$ cat src/rtl/uart_pkg.sv
// Shared types and baud table for the UART receive path.
package uart_pkg;

    // Tick divisors for 50 MHz with 16x oversampling
    localparam logic [8:0] BAUD_DIV [4] = '{9'd27, 9'd54, 9'd163, 9'd326};

    typedef struct packed {
        logic       perr;
        logic       ferr;
        logic [7:0] data;
    } rx_entry_t;

    typedef enum logic [2:0] {
        IDLE,
        START,
        DATA,
        PARITY,
        STOP
    } rx_state_e;

    function automatic logic [8:0] baud_reload(input logic [1:0] idx);
        return BAUD_DIV[idx] - 9'd1;
    endfunction

endpackage

$ cat src/rtl/uart_rx_fifo.sv
// Show-ahead RX FIFO; head is driven purely from flops and reads as zero when empty.
module uart_rx_fifo
    import uart_pkg::*;
#(
    parameter int DEPTH = 8
) (
    input  logic      clk,
    input  logic      rst,
    input  logic      push,
    input  logic      pop,
    input  rx_entry_t wdata,
    output rx_entry_t head,
    output logic      full,
    output logic      empty
);
    localparam int AW = $clog2(DEPTH);

    rx_entry_t     mem_q [DEPTH];
    rx_entry_t     mem_d [DEPTH];
    logic [AW-1:0] wr_ptr_q, wr_ptr_d;
    logic [AW-1:0] rd_ptr_q, rd_ptr_d;
    logic [AW:0]   count_q, count_d;
    logic          do_push, do_pop;

    assign full    = (count_q == (AW+1)'(DEPTH));
    assign empty   = (count_q == '0);
    assign do_pop  = pop & ~empty;
    // A pop in the same cycle frees the slot a full FIFO would otherwise refuse
    assign do_push = push & (~full | do_pop);
    assign head    = empty ? '0 : mem_q[rd_ptr_q];

    always_comb begin
        mem_d    = mem_q;
        wr_ptr_d = wr_ptr_q;
        rd_ptr_d = rd_ptr_q;
        count_d  = count_q;
        if (do_push) begin
            mem_d[wr_ptr_q] = wdata;
            wr_ptr_d        = wr_ptr_q + AW'(1);
        end
        if (do_pop) begin
            rd_ptr_d = rd_ptr_q + AW'(1);
        end
        case ({do_push, do_pop})
            2'b10:   count_d = count_q + (AW+1)'(1);
            2'b01:   count_d = count_q - (AW+1)'(1);
            default: count_d = count_q;
        endcase
    end

    always_ff @(posedge clk) begin
        if (rst) begin
            wr_ptr_q <= '0;
            rd_ptr_q <= '0;
            count_q  <= '0;
        end else begin
            wr_ptr_q <= wr_ptr_d;
            rd_ptr_q <= rd_ptr_d;
            count_q  <= count_d;
        end
    end

    always_ff @(posedge clk) begin
        mem_q <= mem_d;
    end

endmodule

$ cat src/rtl/uart_rx_core.sv
// UART receiver: synchroniser, tick generator, deframing FSM and RX FIFO.
// Define UART_RX_PARITY_EN for an 11-bit frame with an even parity bit.
module uart_rx_core
    import uart_pkg::*;
#(
    parameter int FIFO_DEPTH  = 8,
    parameter int OVERSAMPLE  = 16,
    parameter int SYNC_STAGES = 2
) (
    input  logic       clk,
    input  logic       rst,
    input  logic       rx_i,
    input  logic       ctrl_rxen,
    input  logic [1:0] ctrl_baud,
    input  logic       lpmode_en,
    input  logic [7:0] lpmode_div,
    input  logic       data_rd,
    output logic [7:0] data_fifo,
    output logic       data_ferr,
    output logic       data_perr,
    output logic       stat_rxe,
    output logic       rx_busy,
    output logic       instat_rx,
    output logic       rx_ovr
);
    localparam int            SW       = $clog2(OVERSAMPLE);
    localparam logic [SW-1:0] SUB_HALF = SW'(OVERSAMPLE / 2 - 1);
    localparam logic [SW-1:0] SUB_LAST = SW'(OVERSAMPLE - 1);

    logic [SYNC_STAGES-1:0] sync_q, sync_d;
    logic                   rx_prev_q, rx_prev_d;
    rx_state_e              state_q, state_d;
    logic [8:0]             tick_cnt_q, tick_cnt_d;
    logic [SW-1:0]          sub_cnt_q, sub_cnt_d;
    logic [2:0]             bit_cnt_q, bit_cnt_d;
    logic [7:0]             data_q, data_d;
`ifdef UART_RX_PARITY_EN
    logic                   perr_q, perr_d;
`endif
    logic                   rx_s, start_edge, tick, sample, push, full, empty;
    logic [8:0]             reload;
    rx_entry_t              push_entry, head;

    assign rx_s       = sync_q[SYNC_STAGES-1];
    assign start_edge = rx_prev_q & ~rx_s;
    assign reload     = lpmode_en ? {1'b0, lpmode_div} : baud_reload(ctrl_baud);
    assign tick       = (tick_cnt_q == '0);
    // START samples at mid-bit; every later state samples a full bit period on
    assign sample     = tick && (sub_cnt_q == ((state_q == START) ? SUB_HALF : SUB_LAST));

    always_comb begin
        sync_d     = {sync_q[SYNC_STAGES-2:0], rx_i};
        rx_prev_d  = rx_s;
        state_d    = state_q;
        tick_cnt_d = tick ? reload : tick_cnt_q - 9'd1;
        sub_cnt_d  = sub_cnt_q;
        bit_cnt_d  = bit_cnt_q;
        data_d     = data_q;
        push       = 1'b0;
`ifdef UART_RX_PARITY_EN
        perr_d     = perr_q;
`endif
        if (tick) begin
            sub_cnt_d = sample ? '0 : sub_cnt_q + SW'(1);
        end
        case (state_q)
            IDLE: begin
                tick_cnt_d = reload;
                sub_cnt_d  = '0;
                bit_cnt_d  = '0;
`ifdef UART_RX_PARITY_EN
                perr_d     = 1'b0;
`endif
                if (start_edge && ctrl_rxen) state_d = START;
            end
            START: begin
                if (sample) state_d = rx_s ? IDLE : DATA;
            end
            DATA: begin
                if (sample) begin
                    data_d    = {rx_s, data_q[7:1]};
                    bit_cnt_d = bit_cnt_q + 3'd1;
                    if (bit_cnt_q == 3'd7) begin
`ifdef UART_RX_PARITY_EN
                        state_d = PARITY;
`else
                        state_d = STOP;
`endif
                    end
                end
            end
`ifdef UART_RX_PARITY_EN
            PARITY: begin
                if (sample) begin
                    perr_d  = rx_s ^ (^data_q);
                    state_d = STOP;
                end
            end
`endif
            STOP: begin
                if (sample) begin
                    push    = ctrl_rxen;
                    state_d = IDLE;
                end
            end
            default: state_d = IDLE;
        endcase
        if (!ctrl_rxen) state_d = IDLE;
    end

    always_comb begin
        push_entry.data = data_q;
        push_entry.ferr = ~rx_s;
`ifdef UART_RX_PARITY_EN
        push_entry.perr = perr_q;
`else
        push_entry.perr = 1'b0;
`endif
    end

    always_ff @(posedge clk) begin
        if (rst) begin
            sync_q     <= '1;
            rx_prev_q  <= 1'b1;
            state_q    <= IDLE;
            tick_cnt_q <= '0;
            sub_cnt_q  <= '0;
            bit_cnt_q  <= '0;
            data_q     <= '0;
`ifdef UART_RX_PARITY_EN
            perr_q     <= 1'b0;
`endif
        end else begin
            sync_q     <= sync_d;
            rx_prev_q  <= rx_prev_d;
            state_q    <= state_d;
            tick_cnt_q <= tick_cnt_d;
            sub_cnt_q  <= sub_cnt_d;
            bit_cnt_q  <= bit_cnt_d;
            data_q     <= data_d;
`ifdef UART_RX_PARITY_EN
            perr_q     <= perr_d;
`endif
        end
    end

    uart_rx_fifo #(.DEPTH(FIFO_DEPTH)) u_fifo (
        .clk   (clk),
        .rst   (rst),
        .push  (push),
        .pop   (data_rd),
        .wdata (push_entry),
        .head  (head),
        .full  (full),
        .empty (empty)
    );

    assign data_fifo = head.data;
    assign data_ferr = head.ferr;
    assign data_perr = head.perr;
    assign stat_rxe  = ~empty;
    assign rx_busy   = (state_q != IDLE);
    assign instat_rx = push & (~full | (data_rd & ~empty));
    assign rx_ovr    = push & ~instat_rx;

endmodule

$ cat config.mk
export PLATFORM = ihp-sg13g2
export DESIGN_NAME = uart_rx_core
export DESIGN_NICKNAME = d
export VERILOG_FILES = /design/src/rtl/uart_pkg.sv /design/src/rtl/uart_rx_fifo.sv /design/src/rtl/uart_rx_core.sv
export SDC_FILE = /design/constraint.sdc
export NUM_CORES = 1
export LEC_CHECK = 0
export BUFFER_PORTS_ARGS = -buffer_cell sg13g2_buf_2
export CORE_AREA = 24 24 177 180
export DETAILED_ROUTE_END_ITERATION = 8
export DIE_AREA = 0 0 201 204
export PLACE_DENSITY = 0.67
export SYNTH_ARGS = -nofsm -noshare
export SYNTH_HDL_FRONTEND = slang
export SYNTH_SLANG_ARGS = --single-unit
$ cat constraint.sdc
create_clock -name clk -period 2.8 [get_ports clk]
set_input_delay 0.56 -clock clk [delete_from_list [all_inputs] [get_ports clk]]
set_output_delay 0.56 -clock clk [all_outputs]
set_load 0.02 [all_outputs]
Word level (Yosys, flattened, before mapping)
Cells that the tools add are included.

Output and inout bits: 14. Flip-flop bits (word level): 120. Input bits: 16. Word-level logic and storage cells: 113.

$lt $le $gt $ge: 4. Equal/unequal tests: 13. Reduce and logical (&&, ||, !) cells: 14. Muxes and demuxes: 27. Bitwise logic cells: 13. Add/subtract/negate cells: 8.

Operator list (number): 80-bit bitwise mux (1); 9-bit two-way mux (5); 10-bit two-way mux (4); 10-bit binary-select mux with 3-bit select (1); 10-bit demux with 3-bit select (1); 9-bit binary-select mux with 2-bit select (1); 3-bit two-way mux (6); 9-bit by 1-bit subtractor with 9-bit output, second input constant (2); 3-bit case mux with 4 select lines (1); 2-bit inequality test, second input constant (5); 3-bit by 1-bit adder with 3-bit output, second input constant (3); 9-bit zero test (1); 4-bit by 1-bit adder with 4-bit output, second input constant (2); 4-bit >= comparator, second input constant (2); 4-bit two-way mux (2); 3-bit NOT with 4-bit output (2); 4-bit case mux with 2 select lines (1); 3-bit equality test, second input constant (2); 3-bit case mux with 2 select lines (1); 1-bit NOT (5); 5-bit AND reduction (1); 1-bit bitwise AND (4); 4-bit equality test (1); 4-bit equality test, second input constant (1); other kinds (18) (24).

Longest topological paths before layout
Gate-level depths: netlist of run 1.

Word-level depth: 9. Depth in mapped cells: 10. Gate-level depth less buffers: 6.

By module
Synthesis of run 1 repeated with hierarchy kept, for this count alone.

Cell total of the unflattened synthesis: 490. Area total of the unflattened synthesis: 10911.3 µm².

Modules (own cells, without submodules): uart_rx_fifo (area each 7866.9 µm², seq. area each 4409.0 µm², cells each 299, times used 1); uart_rx_core (area each 3044.5 µm², seq. area each 1469.7 µm², cells each 191, times used 1).

Worst setup path before layout of run 1
OpenSTA, ideal clock, no wires.

Path type: reg-to-output. From: reg u_fifo.rd_ptr_q[0]. To: out data_fifo[0]. Required time: 2.240 ns. Path buffers: 2. Arrival time: 1.077 ns. Path slack: 1.163 ns. Stages on the path, launching flop included: 6. Cell sequence: dfrbpq_1 buf_1 buf_1 mux4_1 nand2_1 a21oi_1.

Longest elaborated chain between the ends: 5.

Ends and longest elaborated chain: start: declaration (RTL line uart_rx_fifo.sv:21) `logic [AW-1:0] rd_ptr_q, rd_ptr_d;`; start signal: assignment (RTL line uart_rx_fifo.sv:58) `rd_ptr_q <= rd_ptr_d;`; 3-bit NOT with 4-bit output (not written as such) (RTL line uart_rx_fifo.sv:30) `assign head = empty ? '0 : mem_q[rd_ptr_q];`; 10-bit binary-select mux with 3-bit select (RTL line uart_rx_fifo.sv:30); 10-bit two-way mux (not written as such) (2 in a row) (RTL line uart_rx_fifo.sv:30); 10-bit two-way mux (RTL line uart_rx_fifo.sv:30); end: declaration (RTL line uart_rx_core.sv:18) `output logic [7:0] data_fifo,`.

No other way between the ends. The select of a mux whose other input is x is not followed.

Worst setup path in the final report of run 1
From: reg u_fifo.rd_ptr_q[0]. To: out data_fifo[7].

Same word-level chain as after synthesis.

==> metrics.yaml, run 1 <==
min_path:
  min_from: "sync_q[0]"
  min_to: "sync_q[1]"
  min_path_type: "flop to flop"
  hold_depth: 1
yosys:
  synth_top_area_share_pct: 53.0
  ys_ff_latch: 112
  avgSynthCellArea_sq_um: 20.9
  synth_cell_type_count: 34
  synth_area_sq_um: 10400
  synth_area_leaders: "dfrbpq_1 53%, mux2_1 13%, mux4_1 6.6%"
  syn_inst: 496
  ys.warnings.count: 1
  yosys.area.top_type: "dfrbpq_1"
  ys_seq_area_share_pct: 53.0
power_and_ir_drop:
  p_sw_mw: 0.631
  p_int_mw: 3.32
  pwr-share-clk_pct: 32.6
  finalPower_mw: 3.95
  power_density_nw_per_um2: 332
  seq_power_share_pct: 56.7
  swShare_pct: 16.0
  p_leak_nw: 758
  peakVddDrop_mv: 3.70
  p_comb_share_pct: 10.7
layout:
  nFillCells: 1265
  fin_area_sq_um: 11900
  final_cells: 640
  num-nets-final: 658
  area_delta_synth_final_pct: 15.0
  multi_input_area_sq_um: 4220
  ff_latch_area_sq_um: 5490
  num_antenna_cells: 0
  layout-drive-gt1-share_pct: 8.44
floorplan:
  die-height_microns: 204
  num_rows: 40
  taps: 0
  ios: 30
  coreArea_sq_um: 23100
  dieArea_sq_um: 41000
  die_w_microns: 201
  start_util_pct: 44.9
placed_design:
  dpl.cell_count: 623
  dp_worst_setup_slack_ns: 0.701
  dp_hpwl_microns: 12100
  gp_congestion: 0.539
  place_area_sq_um: 11200
  portBuffers: 28
timing:
  setup_ws_ns: 0.620
  setup_viol: 0
  maxSlewViolCount: 0
  fin_crit_ns: 2.18
  relSlewSlack_pct: 75.6
  worst_slew_pin_slew_ns: 0.612
  rsz0062_at_grt: "no"
  max_freq_mhz: 459
  hold_violations: 0
  setup_tns_ns: 0
  drv_fanout: 1
  fin_skew_ns: 0.00671
  period_share_pct: 77.9
cts:
  cts_made_buffers: 17
  cts_max_path_buffers: 2
  hold_buffers: 0
  cts_tree: "built"
  clock_latency_ns: 0.30
  cts_num_sinks: 112
  h-tree-depth: 4
  postCtsSetupBuffers: 0
  cts-root-buf: "buf_8"
  clk_pin_slew_ns: 0.03
  ctsResizeCount: 0
critical_path:
  endpoint_kind: "output pin"
  critical_path_depth: 5
  cp.arrival_ns: 1.62
  cp_data_required_time_ns: 2.24
  cp.buffers_inverters: 2
  worstReg2RegEnd: "u_fifo.mem_q[12]"
  path_delay_family: "buffers and inverters"
  slowest_stage: "dfrbpq_1"
  cp_slowest_stage_delay_ns: 0.37
  worstSetupPathType: "flop to output pin"
  worstPathCellList: "buf_1 > mux4_1 > nand2b_1 > a21oi_1 > buf_2"
  crit_fanout: 7
  rrSetupSlack_ns: 0.83
  r2r_cells: 6
  r2r_start: "tick_cnt_q[0]"
  startpoint_type: "flop"
drt:
  wl_per_cell_microns: 24.8
  routed_wl_microns: 15900
  dr.pass1.iters: 4
  vias_per_cell: 5.78
  drt-initial-drc-count: 204
  drc: 0
  vias: 3698
  drtAntennaViolNets: 0
grt:
  grt_pass1_vias: 3985
  gr-usage-all-layers_pct: 5.37
  grt-ovfl-total: 0
  grt_pass1_wl_microns: 25400
  grt_max_degree: 17
  antenna_found_initial: 0
flow_run:
  max_cap_viol_count: 0
run_status:
  status: "complete, but fails checks"
  violations: "max-fanout violations"
layout by cell type (no fill, tap or decap), drive strengths merged, types with 14 or more instances in the layout:
cell type  instances
dfrbpq           112
tiehi            112
buf               85
mux2              75
a21oi             35
nand2             32
nor2              26
nand2b            21
mux4              18
nor3              17
nand3             16
inv               14
kinds of logic (layout without fill, tap and decap cells):
kind of cell | count (synthesis) | count (layout) | share of synthesized area [%]
simple gates | 156 | 156 | 14.1
compound gates | 51 | 51 | 4.64
buf+inv | 66 | 99 | 6.08
mux | 93 | 93 | 19.8
xor+xnor | 16 | 16 | 2.24
flops | 112 | 112 | 53.0
other cells | 2 | 113 | 0.140
per-stage QoR:
step                      utilization (%)  hold WS (ns)
after floorplan                         -         0.262
after global placement               48.3         0.273
after detailed placement             48.3         0.271
after CTS                            51.6         0.283
after global routing                 51.6         0.304
final                                51.6         0.283
metal layers:
metal / share of wire [%] / track usage [%] / wire length, microns / vias up
Metal5: 0 / 0 / 0 / -
Metal3: 45 / 8.87 / 7080 / 37
Metal1: - / - / - / 2014
Metal2: 54 / 13.0 / 8660 / 1647
Metal4: 0.94 / 0 / 150 / 0
final cells by class:
cell class              count  share of cell area [%]
tie cells                 113                    6.89
clock buffers              17                    6.29
inverters                  14                   0.655
flip-flops and latches    112                    46.1
repair buffers             68                    4.60
multi-input cells         316                    35.5
synth_stat cells, drive strengths merged:
library cell and number:
inv 14, or3 3, a22oi 2, a21o 1
nor4 7, xnor2 9, nand3 16, and2 2
nor2b 5, a221oi 2, or2 7, mux4 18
tiehi 1, tielo 1, nor2 26, o21ai 11
nand4 10, nand2 32, nand2b 21, or4 2
nor3 17, mux2 75, nand3b 1, buf 52
and4 7, dfrbpq 112, a21oi 35, xor2 7
flip-flops by register name, indices dropped and copies added (netlist names):
name,cells
state_q,3
sync_q,2
bit_cnt_q,3
tick_cnt_q,9
data_q,8
sub_cnt_q,4
u_fifo.mem_q,72
u_fifo.rd_ptr_q,3
rx_prev_q,1
u_fifo.wr_ptr_q,3
u_fifo.count_q,4
worst max path at each step:
stage | start | to | slack [ns]
global route | u_fifo.count_q[0] | data_fifo[1] | 0.48
floorplan | u_fifo.rd_ptr_q[0] | data_fifo[0] | 1.16
detailed placement | ctrl_rxen | u_fifo.mem_q[12] | 0.70
CTS | u_fifo.rd_ptr_q[0] | data_fifo[7] | 0.60
finish | u_fifo.rd_ptr_q[0] | data_fifo[7] | 0.62
global placement | ctrl_rxen | u_fifo.mem_q[55] | 0.75
power groups by stage:
stage          clock network (mW)  registers (mW)  logic (mW)
2_1_floorplan                   0            2.23       0.380
3_3_place_gp                    0            2.26       0.418
3_5_place_dp                    0            2.26       0.422
4_1_cts                      1.31            2.24       0.423
5_1_grt                      1.36            2.24       0.455
6_report                     1.29            2.24       0.424
(Power assumes the default switching activity.)
==> run 2, diff against run 1 <==
ABC_AREA = 1   (was not set)
CORE_AREA = 24 24 174 177   (was 24 24 177 180)
DIE_AREA = 0 0 198 201   (was 0 0 201 204)
clock period = 2.3 ns   (was 2.8 ns; I/O delays follow)
==> run 2 against run 1 <==
Against the previous run: sequential share of layout area rose by 0.76 points; non-clock buffer count up 8; cell count is 24% higher; critical path depth rose by 3; worst hold slack worse by 0.0071 ns; final area shrank 1.6%; the flow still finishes with violations (max-fanout violations).
==> metrics.yaml, run 2 <==
timing:
  setup_viol: 0  # unchanged
  relSlewSlack_pct: 88.1  # +12 points
  fin_skew_ns: 0.00898  # +0.00227 ns
  setup_ws_ns: 0.242  # -0.378 ns
  worst_slew_pin_slew_ns: 0.299  # -0.312 ns
  hold_violations: 0  # unchanged
  maxSlewViolCount: 0  # unchanged
  max_freq_mhz: 486
  setup_tns_ns: 0  # unchanged
  rsz0062_at_grt: "no"
  drv_fanout: 1  # unchanged
  period_share_pct: 89.5
  fin_crit_ns: 2.06
power_and_ir_drop:
  p_comb_share_pct: 14.1  # +3.4 points
  p_leak_nw: 703  # -7.2%
  pwr-share-clk_pct: 31.2  # -1.4 points
  p_int_mw: 4.01  # +21%
  power_density_nw_per_um2: 429  # +29%
  p_sw_mw: 1.02  # +62%
  swShare_pct: 20.3  # +4.3 points
  seq_power_share_pct: 54.7  # -2.0 points
  peakVddDrop_mv: 18.3  # +390%
yosys:
  synth_xor_xnor_area_share_pct: 1.17  # -1.1 points
  synth_comb_area_leader: "simple AND/OR/NAND/NOR gates"
  synth_flop_cell: "dfrbpq_1"
  avgSynthCellArea_sq_um: 15.9  # -24%
  synth_most_common_cell: "dfrbpq_1"
  synth_area_leaders: "dfrbpq_1 55%, o21ai_1 8.7%, nand2_1 7.5%"
  yosys-top-cells-count: "112 x dfrbpq_1, 103 x nand2_1, 96 x o21ai_1"
  ys.warnings.count: 1  # unchanged
  syn_inst: 626  # +26%
  synth_compound_area_share_pct: 14.2  # +9.5 points
  ys_seq_area_share_pct: 55.1  # +2.1 points
  ys_ff_latch: 112  # unchanged
  synthMuxAreaShare_pct: 0  # -20 points
  synth_top_area_share_pct: 55.1  # +2.1 points
  yosys.area_share.simple_pct: 22.5  # +8.4 points
  synth_cell_type_count: 30  # -12%
  synth_area_sq_um: 9960  # -3.8%
  yosys.area.top_type: "dfrbpq_1"
layout:
  layout-drive-gt1-share_pct: 6.94  # -1.5 points
  final_cell_mix: "112 x dfrbpq_1, 112 x tiehi, 103 x nand2_1, 96 x o21ai_1, 53 x nand3_1"
  fin_util_pct: 53.0  # +1.5 points
  nFillCells: 1232  # -2.6%
  final_cells: 793  # +24%
  num-nets-final: 811  # +23%
  largest_register_ffs: 72  # unchanged
  area_delta_synth_final_pct: 17.5
  fin_area_sq_um: 11700  # -1.6%
  num_antenna_cells: 0  # unchanged
  reg_top3: "u_fifo.mem_q x72, tick_cnt_q x9, data_q x8"
  max_flop_register: "u_fifo.mem_q"
cts:
  clk_pin_slew_ns: 0.03  # about the same
  cts_max_path_buffers: 2  # unchanged
  clock_latency_ns: 0.31  # about the same
  h-tree-depth: 4  # unchanged
  cts-root-buf: "buf_8"
  cts_tree: "built"
  ctsResizeCount: 0  # unchanged
  cts_num_sinks: 112  # unchanged
  hold_buffers: 0  # unchanged
  cts_made_buffers: 17  # unchanged
critical_path:
  startpoint_type: "flop"
  endpoint_kind: "output pin"
  cp_data_required_time_ns: 1.84  # -0.40 ns
  cp.arrival_ns: 1.60  # -0.02 ns
  crit_fanout: 8  # +1
  worstSetupPathType: "flop to output pin"
placed_design:
  dpl.cell_count: 775  # +24%
  portBuffers: 28  # unchanged
  dp_worst_setup_slack_ns: 0.352  # -0.350 ns
  gp_congestion: 0.501  # -7.0%
  dp_hpwl_microns: 13000  # +7.4%
  place_area_sq_um: 11000  # -1.8%
drt:
  drt-initial-drc-count: 192  # -5.9%
  wl_per_cell_microns: 21.1  # -15%
  vias_per_cell: 5.61  # -3.0%
  vias: 4446  # +20%
  dr.pass1.iters: 4  # unchanged
  drc: 0  # unchanged
  drtAntennaViolNets: 0  # unchanged
  routed_wl_microns: 16700  # +5.2%
run_status:
  status: "complete, but fails checks"
  violations: "max-fanout violations"
floorplan:
  ios: 30  # unchanged
  coreArea_sq_um: 22100  # -4.3%
  start_util_pct: 45.1  # +0.28 points
  num_rows: 39  # -2.5%
  die_w_microns: 198  # -1.5%
  taps: 0  # unchanged
  die-height_microns: 201  # -1.5%
  dieArea_sq_um: 39800  # -2.9%
grt:
  gr-usage-all-layers_pct: 5.91  # +0.55 points
  grt_pass1_wl_microns: 27200  # +7.3%
  grt-ovfl-total: 0  # unchanged
  grt_pass1_vias: 4450  # +12%
  antenna_found_initial: 0  # unchanged
  grt_max_degree: 17  # unchanged
flow_run:
  max_cap_viol_count: 0  # unchanged
min_path:
  min_path_type: "flop to flop"
[run 2: cell count changes in the layout (fill, tap and decap cells not counted), moves of 18 or more]
cell,before,now
o21ai_1,11,96
mux2_1,75,0
nand2_1,32,103
inv_1,13,50
nand3_1,16,53
mux4_1,18,0
nand2b_1,21,39
[run 2: cell families (layout without fill, tap and decap cells)]
logic type	Yosys count	after routing
buf+inv	87	143
simple gates	267	267
compound gates	150	150
xor+xnor	8	8
other cells	2	113
flops	112	112
[run 2: path summary, 6_finish.rpt]
kind,startpoint,to,slack [ns],depth (start not counted)
max,u_fifo.rd_ptr_q[0],data_fifo[1],0.24,8
min,sync_q[0],sync_q[1],0.28,1
max reg2reg,tick_cnt_q[0],u_fifo.mem_q[55],0.41,9
min reg2reg,sync_q[0],sync_q[1],0.28,1
[run 2: routing by layer]
metal   global-route usage (%)  wire (microns)
Metal5                       0               0
Metal4                  0.0567             450
Metal3                    9.34            7240
Metal2                    14.9            9020
[run 2: what timing repair did]
item,in CTS,in global routing
setup endpoints to repair,0,1
endpoints found under the hold margin,0,0
setup buffers,0,1
[run 2: critical path, cell delays in order, from the launching register on]
cell,delay (ns)
dfrbpq_1,0.27
buf_1,0.20
inv_1,0.15
buf_1,0.18
nand2b_1,0.07
nand3_1,0.13
nand3_1,0.06
and3_1,0.13
buf_2,0.10
[run 2: power by group through the flow]
stage                     sequential [mW]  clock, mW  combinational, mW
after floorplan                      2.76          0              0.507
after global placement               2.77          0              0.695
after detailed placement             2.77          0              0.711
after CTS                            2.75       1.60              0.715
after global routing                 2.75       1.67              0.800
final                                2.75       1.57              0.710
[run 2: through the flow]
step	hold WS [ns]	power, mW
floorplan	0.253	3.26
CTS	0.278	5.07
global route	0.285	5.22
finish	0.275	5.03
detailed placement	0.268	3.49
global placement	0.266	3.47
[run 2: final cells by class]
class | instances | area (sq um) | area share [%]
Sequential cell | 112 | 5490 | 46.9
Timing Repair Buffer | 76 | 610 | 5.21
Multi-Input combinational cell | 425 | 3770 | 32.2
Inverter | 50 | 272 | 2.32
Tie cell | 113 | 820 | 7.00
Clock buffer | 17 | 749 | 6.40
==> run 3, diff against run 2 <==
CORE_AREA = 22 22 180 183   (was 24 24 174 177)
DIE_AREA = 0 0 202 205   (was 0 0 198 201)
SYNTH_HIERARCHICAL = 1   (was not set)
==> run 3 against run 2 <==
Against the previous run: the flow still finishes with violations (max-fanout violations); final area increased by 17%; worst hold slack got worse by 0.022 ns; area after synthesis increased by 11%; sequential cell count increased by 8; register-to-register slack got worse by 0.16 ns; clock skew increased by 0.0052 ns; combinational power decreased by 8.7%; critical endpoint unchanged.
==> metrics.yaml, run 3 <==
layout:
  num-nets-final: 933  # +15%
  layout-drive-gt1-share_pct: 16.3  # +9.3 points
  nFillCells: 1404  # +14%
  largest_register_ffs: 80  # +11%
  final_cell_mix: "120 x dfrbpq_1, 120 x tiehi, 79 x inv_1, 77 x a21oi_1, 76 x nand2_1"
  num_antenna_cells: 0  # unchanged
  max_flop_register: "u_fifo/mem_q"
  reg_top3: "u_fifo/mem_q x80, tick_cnt_q x9, data_q x8"
  area_delta_synth_final_pct: 24.6
  fin_util_pct: 54.8  # +1.8 points
yosys:
  syn_inst: 702  # +12%
  synth_most_common_cell: "dfrbpq_1"
  synth_flop_cell: "dfrbpq_1"
  yosys-top-cells-count: "120 x dfrbpq_1, 77 x a21oi_1, 76 x nand2_1"
  yosys.area.top_type: "dfrbpq_1"
  synth_area_sq_um: 11000  # +11%
  ys_seq_area_share_pct: 53.3  # -1.8 points
  synth_cell_type_count: 28  # -6.7%
  synth_area_leaders: "dfrbpq_1 53%, a21oi_1 6.3%, o21ai_1 5.2%"
  avgSynthCellArea_sq_um: 15.7  # -1.3%
  synth_top_area_share_pct: 53.3  # -1.8 points
  ys.warnings.count: 4  # +3
  ys_ff_latch: 120  # +7.1%
drt:
  wl_metal3_microns: 8460  # +17%
  drtAntennaViolNets: 0  # unchanged
  drt-initial-drc-count: 190  # -1.0%
  dr.pass1.iters: 4  # unchanged
  wirelength_metal2_microns: 10700  # +18%
  drc: 0  # unchanged
  wl_per_cell_microns: 21.2  # +0.34%
  routed_wl_microns: 19500  # +17%
  vias_per_cell: 5.44  # -3.1%
  wl_metal4_microns: 370  # -18%
  top_layer: "Metal5"
  vias: 5017  # +13%
grt:
  antenna_found_initial: 0  # unchanged
  grt_pass1_vias: 5130  # +15%
  grt_max_degree: 17  # unchanged
  grt-ovfl-total: 0  # unchanged
  grt_pass1_wl_microns: 31700  # +16%
  gr-usage-all-layers_pct: 6.59  # +0.67 points
timing:
  maxSlewViolCount: 0  # unchanged
  hold_violations: 0  # unchanged
  max_freq_mhz: 482  # -0.83%
  fin_crit_ns: 2.08  # +0.0172 ns
  drv_fanout: 1  # unchanged
  setup_tns_ns: 0  # unchanged
  period_share_pct: 90.2  # +0.75 points
  fin_skew_ns: 0.0142  # +0.00521 ns
  setup_viol: 0  # unchanged
  worst_slew_pin_slew_ns: 0.461  # +0.162 ns
  relSlewSlack_pct: 81.6  # -6.5 points
  rsz0062_at_grt: "no"
critical_path:
  startpoint_type: "flop"
  worstSetupPathType: "flop to output pin"
  crit_fanout: 8  # unchanged
  cp_data_required_time_ns: 1.84  # about the same
  endpoint_kind: "output pin"
  rrSetupSlack_ns: 0.25  # -0.16 ns
  cp.arrival_ns: 1.62  # +0.02 ns
run_status:
  violations: "max-fanout violations"
  status: "complete, but fails checks"
floorplan:
  num_rows: 42  # +7.7%
  ios: 30  # unchanged
  coreArea_sq_um: 25100  # +14%
  die_w_microns: 202  # +2.0%
  dieArea_sq_um: 41400  # +4.1%
  start_util_pct: 44.0  # -1.1 points
  die-height_microns: 205  # +2.0%
  taps: 0  # unchanged
power_and_ir_drop:
  peakVddDrop_mv: 4.70  # -74%
  p_leak_nw: 788  # +12%
  finalPower_mw: 6.43  # +28%
  power_density_nw_per_um2: 468  # +9.1%
placed_design:
  gp_congestion: 0.483  # -3.7%
  portBuffers: 29  # +3.6%
  dp_hpwl_microns: 14400  # +10%
cts:
  cts-root-buf: "buf_8"
  cts_made_buffers: 49  # +32
  clk_pin_slew_ns: 0.02  # about the same
  h-tree-depth: 5  # +1
  cts_max_path_buffers: 3  # +1
  cts_num_sinks: 120  # +7.1%
  clock_latency_ns: 0.37  # +0.06 ns
  cts_tree: "built"
min_path:
  min_path_type: "input port to flop"
flow_run:
  max_cap_viol_count: 0  # unchanged
-- run 3: area by class of cell --
| cell class | count | area (sq um) | area share (%) |
|---|---|---|---|
| repair buffers | 79 | 688 | 5.01 |
| clock inverters | 8 | 43.5 | 0.317 |
| inverters | 74 | 408 | 2.97 |
| flip-flops and latches | 120 | 5880 | 42.8 |
| multi-input cells | 470 | 4320 | 31.5 |
| clock buffers | 49 | 1500 | 10.9 |
| tie cells | 123 | 893 | 6.50 |
-- run 3: critical path, stage by stage, from the launching register on --
cell and delay, ns:
dfrbpq_1 0.23, buf_1 0.17, buf_1 0.18, buf_1 0.20, a21oi_1 0.12, o21ai_1 0.06
nand3_1 0.09, and3_1 0.10, buf_2 0.10
-- run 3: final timing paths --
path,from,to,cells past startpoint
setup / recovery,u_fifo/rd_ptr_q[0],data_fifo[1],8
hold / removal,rx_i,sync_q[0],2
setup reg to reg,tick_cnt_q[0],u_fifo/mem_q[55],12
hold reg to reg,sync_q[0],sync_q[1],1
-- run 3: per-layer routing --
layer	vias to the layer above	track usage, %
Metal5	-	0
Metal4	5	0
Metal3	77	10.4
Metal2	2193	16.7
Metal1	2742	-
-- run 3: repair_timing --
| action | CTS | global route |
|---|---|---|
| setup buffers | 0 | 2 |
| setup endpoints to repair | 0 | 5 |
| hold endpoints to repair | 0 | 0 |
| hold buffers | 0 | 0 |
| resized for setup | 0 | 2 |
-- run 3: cell families after synthesis --
| family | share of synthesized area (%) |
|---|---|
| AND/OR/NAND/NOR | 23.5 |
| AO/OA/AOI/OAI | 15.3 |
| flip-flops | 53.3 |
| buffers and inverters | 7.31 |
| XOR/XNOR | 0.395 |
| other | 0.197 |
-- run 3: stage by stage --
| stage | instances | hold WS [ns] | setup WS (ns) | instance area [sq um] |
|---|---|---|---|---|
| 3_5_place_dp | 864 | 0.262 | 0.268 | 12200 |
| 4_1_cts | 921 | 0.223 | 0.196 | 13700 |
| 3_3_place_gp | 864 | 0.256 | 0.321 | 12200 |
| 5_1_grt | 923 | 0.192 | 0.00412 | 13700 |
| 6_report | 923 | 0.253 | 0.225 | 13700 |
| 2_1_floorplan | 822 | 0.253 | 0.669 | 11900 |
-- run 3: report_power, final --
group,internal (mW),switching (mW)
Combinational,0.226,0.422
Clock,2.07,0.814
Sequential,2.87,0.0369
Total,5.16,1.27
